## src/rtl/arb4_grant_lock.sv

```systemverilog
// Registered 4-way fixed-priority grant-holding stage (r[0] highest, no preemption).
// Optional hold limit with forced release and skip mask: define ARB_HOLD_LIMIT_EN.
module arb4_grant_lock #(
    parameter int MAX_HOLD = 16
) (
    input  logic       clk,
    input  logic       reset,
    input  logic [0:3] r,
    output logic [0:3] g,
    output logic [1:0] owner,
    output logic       busy,
    output logic       timeout
);

    if (MAX_HOLD < 1) begin : g_bad_max_hold
        $error("arb4_grant_lock: MAX_HOLD must be >= 1");
    end

    typedef enum logic {IDLE, GRANT} state_t;

    state_t     state, state_nxt;
    logic [0:3] g_nxt;
    logic [1:0] owner_nxt;
    logic       busy_nxt;
    logic       timeout_nxt;
    logic [0:3] eff;
    logic [1:0] win;

`ifdef ARB_HOLD_LIMIT_EN
    localparam int CW = $clog2(MAX_HOLD + 1);
    logic [CW-1:0] cnt, cnt_nxt;
    logic [0:3]    mask, mask_nxt;
`endif

    // The client that was force-released is skipped only if someone else is asking.
    always_comb begin
`ifdef ARB_HOLD_LIMIT_EN
        eff = ((r & ~mask) != 4'b0000) ? (r & ~mask) : r;
`else
        eff = r;
`endif
        win = 2'd0;
        for (int i = 3; i >= 0; i--) begin
            if (eff[i]) win = 2'(i);
        end
    end

    always_comb begin
        // NOTE: every output of this block gets a default first, so no path infers a latch.
        state_nxt   = state;
        g_nxt       = g;
        owner_nxt   = owner;
        busy_nxt    = busy;
        timeout_nxt = 1'b0;
`ifdef ARB_HOLD_LIMIT_EN
        cnt_nxt     = cnt;
        mask_nxt    = mask;
`endif
        case (state)
            IDLE: begin
                if (r != 4'b0000) begin
                    state_nxt  = GRANT;
                    g_nxt      = 4'b0000;
                    g_nxt[win] = 1'b1;
                    owner_nxt  = win;
                    busy_nxt   = 1'b1;
`ifdef ARB_HOLD_LIMIT_EN
                    cnt_nxt    = CW'(1);
                    mask_nxt   = 4'b0000;
`endif
                end
            end
            GRANT: begin
                if (!r[owner]) begin
                    state_nxt = IDLE;
                    g_nxt     = 4'b0000;
                    owner_nxt = 2'd0;
                    busy_nxt  = 1'b0;
`ifdef ARB_HOLD_LIMIT_EN
                    cnt_nxt   = '0;
                end else if (cnt == CW'(MAX_HOLD)) begin
                    state_nxt       = IDLE;
                    g_nxt           = 4'b0000;
                    owner_nxt       = 2'd0;
                    busy_nxt        = 1'b0;
                    timeout_nxt     = 1'b1;
                    cnt_nxt         = '0;
                    mask_nxt        = 4'b0000;
                    mask_nxt[owner] = 1'b1;
                end else begin
                    cnt_nxt = cnt + CW'(1);
`endif
                end
            end
            default: state_nxt = IDLE;
        endcase
    end

    always_ff @(posedge clk) begin
        // NOTE: sequential state uses non-blocking assignments so all registers update together.
        if (reset) begin
            state   <= IDLE;
            g       <= 4'b0000;
            owner   <= 2'd0;
            busy    <= 1'b0;
            timeout <= 1'b0;
`ifdef ARB_HOLD_LIMIT_EN
            cnt     <= '0;
            mask    <= 4'b0000;
`endif
        end else begin
            state   <= state_nxt;
            g       <= g_nxt;
            owner   <= owner_nxt;
            busy    <= busy_nxt;
            timeout <= timeout_nxt;
`ifdef ARB_HOLD_LIMIT_EN
            cnt     <= cnt_nxt;
            mask    <= mask_nxt;
`endif
        end
    end

endmodule

```

## config.mk

```make
export PLATFORM = ihp-sg13g2
export DESIGN_NAME = arb4_grant_lock
export DESIGN_NICKNAME = d
export VERILOG_FILES = /design/src/rtl/arb4_grant_lock.sv
export SDC_FILE = /design/constraint.sdc
export NUM_CORES = 1
export LEC_CHECK = 0
export ABC_AREA = 0
export BUFFER_PORTS_ARGS = -buffer_cell sg13g2_buf_2
export CAP_MARGIN = 15
export CELL_PAD_IN_SITES_DETAIL_PLACEMENT = 0
export CELL_PAD_IN_SITES_GLOBAL_PLACEMENT = 1
export CORE_AREA = 20 20 83 86
export DETAILED_ROUTE_END_ITERATION = 8
export DIE_AREA = 0 0 103 106
export HOLD_SLACK_MARGIN = 0.1
export PLACE_DENSITY_LB_ADDON = 0.1
export SYNTH_ARGS = -nofsm -noshare
export SYNTH_HDL_FRONTEND = slang
export SYNTH_SLANG_ARGS = --single-unit
```

## constraint.sdc

```tcl
create_clock -name clk -period 2.2 [get_ports clk]
set_clock_uncertainty 0.1 [all_clocks]
set_input_delay 0.22 -clock clk [delete_from_list [all_inputs] [get_ports clk]]
set_output_delay 0.22 -clock clk [all_outputs]
set_load 0.01 [all_outputs]
```

Yosys cells after proc, flatten, opt, wreduce, memory -nomap -nowiden
Cells that the tools add are included.
{"block": "op_classes", "mux": 21, "n_lt_le_gt_ge": 3, "bitwise": 3, "eq_ne": 2, "n_reduce_logical": 3}
{"cell": "2-to-1 mux 2 bit", "count": 6}
{"cell": "2-to-1 mux 4 bit", "count": 2}
{"cell": "one-hot mux 4 bit (2 select lines)", "count": 1}
{"cell": "2-to-1 mux 1 bit", "count": 7}
{"cell": ">= comparator 3 bit (second input constant)", "count": 2}
{"cell": "inverter 2 -> 3 bit", "count": 2}
{"cell": "!= test 2 bit (second input constant)", "count": 2}
{"cell": "one-hot mux 1 bit (2 select lines)", "count": 2}
{"cell": "one-hot mux 2 bit (2 select lines)", "count": 1}
{"cell": "nonzero test 4 bit", "count": 1}
{"cell": "< comparator 3 x 1 -> 1 bit (second input constant)", "count": 1}
{"cell": "binary-select mux 1 bit (select 2 bit)", "count": 1}
{"cell": "demux 1 bit (select 2 bit)", "count": 1}
{"cell": "AND reduction 2 bit", "count": 1}
{"cell": "logical AND 1 bit", "count": 1}
{"cell": "inverter 1 bit", "count": 1}
{"block": "totals", "wordCells": 36, "ff_bits": 8, "out_inout_bits": 8}

Logic depth before layout (Yosys ltp)
Gate-level depths: netlist of run 1.
{"block": "depth", "word_depth": 11, "ltp_mapped": 4, "depth_no_buf": 4}

Worst setup path before layout of run 1
OpenSTA, ideal clock, no wires.
{"block": "synth_path", "path_kind": "input -> register", "from": "in r[3] (netlist name)", "to": "reg g[0] (netlist name)", "setup_time_ns": 0.136, "arrival_time_ns": 0.766, "cell_stages": 4, "slack_ns": 1.198, "required_time_ns": 1.964, "path_buffers": 0, "cell_sequence": "nor4_2 -> or2_2 -> nand4_1 -> o21ai_1"}
{"block": "synth_between", "elab_chain_len": 11}
{"item": "start, declared", "line": "8", "source": "input logic [0:3] r,"}
{"item": "2-to-1 mux 2 bit (4 in series)", "line": "44", "source": "if (eff[i]) win = 2'(i);"}
{"item": "inverter 2 -> 3 bit (implied by the code)", "line": "64", "source": "g_nxt[win] = 1'b1;"}
{"item": ">= comparator 3 bit (implied by the code) or < comparator 3 x 1 -> 1 bit (tied branches)", "line": "64"}
{"item": "logical AND 1 bit (implied by the code)", "line": "64"}
{"item": "2-to-1 mux 1 bit (implied by the code)", "line": "64"}
{"item": "demux 1 bit (select 2 bit)", "line": "64"}
{"item": "2-to-1 mux 4 bit", "line": "61", "source": "if (r != 4'b0000) begin"}
{"item": "one-hot mux 4 bit (2 select lines)", "line": "59", "source": "case (state)"}
{"item": "end signal, assigned", "line": "113", "source": "g <= g_nxt;"}
{"item": "end, declared", "line": "9", "source": "output logic [0:3] g,"}
Several ways; a longest one is shown, not always the timed one. The select of a mux whose other input is x is not followed.
A chain may end at the register's enable or synchronous reset.

Worst setup path in the final report of run 1
{"block": "layout_path", "from": "reg owner[0]", "to": "reg g[3] (netlist name)"}
{"block": "layout_between", "elab_chain_len": 6}
{"item": "start, declared", "line": "10", "source": "output logic [1:0] owner,"}
{"item": "start signal, assigned", "line": "114", "source": "owner <= owner_nxt;"}
{"item": "inverter 2 -> 3 bit (implied by the code)", "line": "74", "source": "if (!r[owner]) begin"}
{"item": "binary-select mux 1 bit (select 2 bit)", "line": "74"}
{"item": "2-to-1 mux 1 bit (implied by the code) (2 in series)", "line": "74"}
{"item": "!= test 2 bit (no source line)"}
{"item": "AND reduction 2 bit (no source line)"}
No other way between the ends. The select of a mux whose other input is x is not followed.

==> flow_summary_export.csv, run 1 <==
group,metric,value,unit
floorplanning,taps,0,
drt,avgRoutedWirePerCell,21.6,µm
drt,avgViaCountPerCell,5.20,
critical_path,startpoint_type,"register",
grt,grt_pass1_wl,2.49,mm
sta,fmax,913,MHz
floorplanning,initial_core_util,20.0,%
clock_network,cts_root_buf,"buf_2",
grt,grtUsagemetal4,0,%
clock_network,numCtsBuffers,3,
drt,metal3WireLength,803,µm
logic_synthesis,synth.most_common_cell,"dfrbpq_1",
layout,fin_area,934,µm²
run,drv_cap,0,
sta,rsz0062_at_grt,"false",
floorplanning,rows,16,
floorplanning,coreArea,3770,µm²
drt,drt_iter0_drc,15,
power,ir_drop,0.849,mV
critical_path,critical_path_arrival,1.01,ns
logic_synthesis,ys_seq_area_share,51.9,%
clock_network,cts_tree,"done",
grt,metal2_usage,4.83,%
logic_synthesis,syn_avg_cell_area,15.4,µm²
clock_network,cts_resized,0,
drt,drc,0,
logic_synthesis,ys_types,19,
sta,timing.hold.ws,0.175,ns
placed_design,dpl.hpwl,1.24,mm
logic_synthesis,synth_top_area_share,51.9,%
layout,fin_util,24.8,%
critical_path,crit_required,2.11,ns
sta,fin_crit_sh,49.8,%
sta,max_slew.worst_pin.slew,0.281,ns
layout,nNetsFinal,78,
clock_network,clk_pin_slew_worst_paths,0.05,ns
run_status,status,"completed",
grt,track_usage,2.23,%
critical_path,cp_max_fo,6,
power,leakagePower,177,nW
drt,wl_metal4,18,µm
sta,hold_viol,0,
clock_network,worstSkewPairLatency,0.15,ns
clock_network,cts.sinks,8,
sta,slew_headroom,88.8,%
placed_design,dpl_cell_area,907,µm²
drt,firstDrtPassIters,3,
drt,wl_metal2,691,µm
power,p_per_area,320,nW/µm²
drt,via_count,364,
grt,overflow,0,
clock_network,postCtsHoldBufs,0,
critical_path,crit_type,"register to register",
sta,drv_fanout,0,
grt,top_usage_layer,"Metal2",
layout,drive_gt1_share,25.7,%
logic_synthesis,synthFlopType,"dfrbpq_1",
clock_network,cts_setup_buffers,0,
floorplanning,die_x,103,µm
critical_path,end_kind,"register",
floorplanning,io_pins,14,
layout,n_antenna_cell,0,
logic_synthesis,postSynthCellCount,49,
grt,grt_max_degree,8,
grt,metal3_usage,4.18,%
logic_synthesis,synth_common_cells,"dfrbpq_1, inv_1, o21ai_1, nand2_1, nand4_1",
placed_design,port_buffers,12,
clock_network,h-tree-depth,1,
layout,n_fill_cell,281,
drt,wirelength,1.51,mm
logic_synthesis,mappedNetlistArea,755,µm²
logic_synthesis,yosys-top-cells-area,"dfrbpq_1, o21ai_1, nand2_1",
grt,grt_pass1_vias,417,
floorplanning,die_y,106,µm
hold_path,min_path_type,"input port to register",
logic_synthesis,synth_seq_cells,8,
sta,drv_slew,0,
logic_synthesis,yosys_warnings,1,
drt,ant_nets,0,
sta,setup_viol,0,
placed_design,place_congestion,0.488,
layout,syn_to_final_growth,23.8,%
grt,antenna_found_initial,0,
sta,setup_tns,0,ns
floorplanning,fp.dieArea,10900,µm²
sta,min_period,1.10,ns
clock_network,clk_path_buf_depth,2,
logic_synthesis,synth_top_area_cell,"dfrbpq_1",
==> layer usage <==
layer	share of wire [%]	vias to the layer above
Metal1	-	205
Metal2	46	155
Metal3	53	4
Metal4	1.2	0
Metal5	0	-
==> kinds of logic (layout without fill, tap and decap cells) <==
logic type	after synthesis	after routing	synth area share [%]
other	2	9	1.92
buffers and inverters	9	23	6.97
AO/OA/AOI/OAI	8	8	9.62
flip-flops	8	8	51.9
AND/OR/NAND/NOR	22	22	29.6
==> where the power goes <==
part	internal (mW)	total (mW)	switching, mW
logic	0.0133	0.0306	0.0173
clock network	0.0269	0.0574	0.0303
registers	0.206	0.211	0.00454
==> area by class of cell <==
type                            instances  area [µm²]  share of cell area [%]
Inverter                                8        45.4                    4.85
Tie cell                                9        65.3                    6.99
Multi-Input combinational cell         30         296                    31.7
Clock buffer                            3        27.2                    2.91
Timing Repair Buffer                   12         109                    11.7
Sequential cell                         8         392                    41.9
==> sequential cells by signal, indices dropped and copies added (netlist names) <==
register / count
busy: 1
g: 4
owner: 2
state: 1
==> worst max-delay path, stage by stage (launching register included) <==
cell and delay (ns):
dfrbpq_1 0.22, nand2b_1 0.10, nand4_1 0.10, nand4_1 0.28, o21ai_1 0.15
==> through the flow <==
stage	total power, mW	worst slack [ns]	cells
after floorplan	0.229	1.20	56
after global placement	0.246	0.941	67
after detailed placement	0.245	0.937	67
after CTS	0.303	1.07	70
after global routing	0.314	0.959	70
final	0.299	1.10	70
==> path summary, 6_finish.rpt <==
path                              start           endpoint  slack, ns  cells after the start
setup / recovery  owner[0]$_SDFFE_PP0P_  g[3]$_SDFFE_PP0P_       1.10                      4
hold / removal                     r[2]  g[2]$_SDFFE_PP0P_       0.18                      3
hold reg to reg       busy$_SDFFE_PP0P_  busy$_SDFFE_PP0P_       0.19                      2
setup reg to reg  owner[0]$_SDFFE_PP0P_  g[3]$_SDFFE_PP0P_       1.10                      4
==> placed cells by master (no fill, tap or decap) <==
| cell type | instances |
|---|---|
| a21oi_1 | 1 |
| and4_1 | 1 |
| buf_2 | 15 |
| dfrbpq_1 | 8 |
| inv_1 | 7 |
| inv_2 | 1 |
| nand2_1 | 6 |
| nand2b_1 | 3 |
| nand3_1 | 1 |
| nand3b_1 | 1 |
| nand4_1 | 4 |
| nor2b_1 | 1 |
| nor3_1 | 1 |
| nor4_1 | 2 |
| nor4_2 | 1 |
| o21ai_1 | 7 |
| or2_2 | 1 |
| tiehi | 8 |
| tielo | 1 |
(Power assumes the default switching activity.)
==> run 2, diff against run 1 <==
- clock period: 2.2 -> 1.1 ns (I/O delays scaled with it)
==> run 2 against run 1 <==
Global-route usage rose by 0.14 points. First-iteration DRC count decreased by 80%. Combinational power up 130%. Worst setup slack worse by 1.0 ns. Hold slack lost 0.037 ns. Highest routed layer unchanged. Largest power group unchanged. Routed wire length grew 7.0%. Die area is the same. Sequential share of layout area is 3.1 points lower.
==> flow_summary_export.csv, run 2 (synthesis gave the netlist of run 1 again) <==
group,metric,value,unit
floorplanning,die_y,106,µm
clock_network,numCtsBuffers,3,
drt,drc,0,
critical_path,cp_slowest_cell,"dlygate4sd3_1",
clock_network,cts_tree,"done",
drt,firstDrtPassIters,4,
run,drv_cap,0,
hold_path,hold-path-endpoint,"g[2]$_SDFFE_PP0P_",
drt,via_count,386,
critical_path,startpoint_type,"input port",
power,ir_drop,1.44,mV
grt,grt_max_degree,7,
sta,drv_slew,0,
sta,setup_tns,0,ns
critical_path,r2r-end,"g[2]$_SDFFE_PP0P_",
sta,fmax,1010,MHz
floorplanning,initial_core_util,20.0,%
sta,fin_crit_sh,90.4,%
critical_path,r2r_slack,0.13,ns
critical_path,reg2reg_from,"owner[0]$_SDFFE_PP0P_",
floorplanning,fp.dieArea,10900,µm²
placed_design,dpl_cell_area,951,µm²
layout,fin_util,26.7,%
drt,ant_nets,0,
layout,syn_to_final_growth,33.7,%
layout,mostFrequentLayoutCells,"buf_2, dfrbpq_1, tiehi",
grt,grt_pass1_vias,451,
placed_design,dpl.hpwl,1.38,mm
critical_path,crit_family,"buffers and inverters",
layout,n_antenna_cell,0,
grt,track_usage,2.38,%
clock_network,clk_pin_slew_worst_paths,0.05,ns
placed_design,place_congestion,0.489,
grt,grt_pass1_wl,2.69,mm
layout,regMostFlops,"g",
layout,seq_area,392,µm²
layout,nNetsFinal,86,
sta,min_period,0.994,ns
grt,antenna_found_initial,0,
layout,drive_gt1_share,24.4,%
critical_path,worstPathCellList,"dlygate4sd3_1 > buf_2 > inv_2 > nand4_1 > buf_4 > o21ai_1",
critical_path,critPathBufInv,4,
critical_path,end_kind,"register",
layout,top_regs,"g x4, owner x2",
sta,hold_viol,0,
layout,layout_commonest_cell,"buf_2",
critical_path,critical_path_arrival,0.92,ns
sta,slew_headroom,90.5,%
run_status,status,"completed",
drt,drt_iter0_drc,3,
critical_path,r2r_cells,5,
sta,max_slew.worst_pin.slew,0.237,ns
critical_path,crit_type,"input port to register",
sta,rsz0062_at_grt,"false",
clock_network,h-tree-depth,1,
power,p_per_area,603,nW/µm²
layout,largest_register_ffs,4,
layout,n_fill_cell,287,
clock_network,clk_path_buf_depth,2,
critical_path,cp_max_fo,5,
hold_path,min_path_type,"input port to register",
power,leakagePower,171,nW
floorplanning,rows,16,
floorplanning,taps,0,
critical_path,crit_required,1.03,ns
drt,wirelength,1.62,mm
sta,setup_viol,0,
drt,avgViaCountPerCell,4.95,
critical_path,critPathMaxStageDelay,0.36,ns
floorplanning,io_pins,14,
floorplanning,die_x,103,µm
clock_network,cts.sinks,8,
clock_network,cts_root_buf,"buf_2",
hold_path,min_path_cells,4,
sta,drv_fanout,0,
layout,fin_area,1010,µm²
hold_path,min_from,"r[2]",
drt,avgRoutedWirePerCell,20.8,µm
placed_design,port_buffers,12,
clock_network,worstSkewPairLatency,0.15,ns
layout,multi_input_area,296,µm²
grt,overflow,0,
floorplanning,coreArea,3770,µm²
-- run 2: changes by cell type in the layout (fill, tap and decap cells not counted), sizes merged --
cell	previous run	this run
buf	15	22
dlygate4sd3	0	1
-- run 2: what timing repair did --
action,CTS,global route
resized for setup,0,0
setup endpoints to repair,5,0
hold endpoints to repair,6,0
setup buffers,1,0
hold buffers,1,0
-- run 2: worst max-delay path by stage --
stage                               start                 to  cells after the start
finish                              reset  g[2]$_SDFFE_PP0P_                      6
global route        owner[0]$_SDFFE_PP0P_  g[2]$_SDFFE_PP0P_                      5
CTS                                 reset  g[2]$_SDFFE_PP0P_                      6
detailed placement                   r[2]  g[1]$_SDFFE_PP0P_                      5
global placement                     r[2]  g[2]$_SDFFE_PP0P_                      5
floorplan           owner[0]$_SDFFE_PP0P_  g[0]$_SDFFE_PP0P_                      4
-- run 2: cell type report --
cell class / instances / share of cell area (%)
multi-input combinational: 30 / 29.3
sequential: 8 / 38.8
tie: 9 / 6.47
inverter: 8 / 4.50
clock buffer: 3 / 2.70
timing repair buffer: 20 / 18.2
-- run 2: layer usage --
metal	vias to the layer above	part of all wire (%)	track usage [%]	wire length [µm]
Metal5	-	0	0	0
Metal4	0	0.19	0	3
Metal3	2	52	4.15	841
Metal2	163	48	5.56	774
Metal1	221	-	-	-
-- run 2: where the power goes --
| group | internal (mW) | switching, mW |
|---|---|---|
| Sequential | 0.413 | 0.00835 |
| Clock | 0.0539 | 0.0617 |
| Combinational | 0.0342 | 0.0374 |
-- run 2: metrics by stage --
step / power, mW / setup WS [ns] / instances / hold WS [ns]
after floorplan: 0.459 / 0.168 / 56 / 0.106
after global placement: 0.497 / -0.0311 / 73 / 0.195
after detailed placement: 0.495 / -0.0591 / 73 / 0.192
after CTS: 0.619 / 0.104 / 78 / 0.138
after global routing: 0.644 / 0.0421 / 78 / 0.151
final: 0.608 / 0.106 / 78 / 0.139
-- run 2: tightest hold or removal path, cell delays in order --
cell and delay, ns:
buf_2 0.07, buf_1 0.09, nand2_1 0.04, o21ai_1 0.04
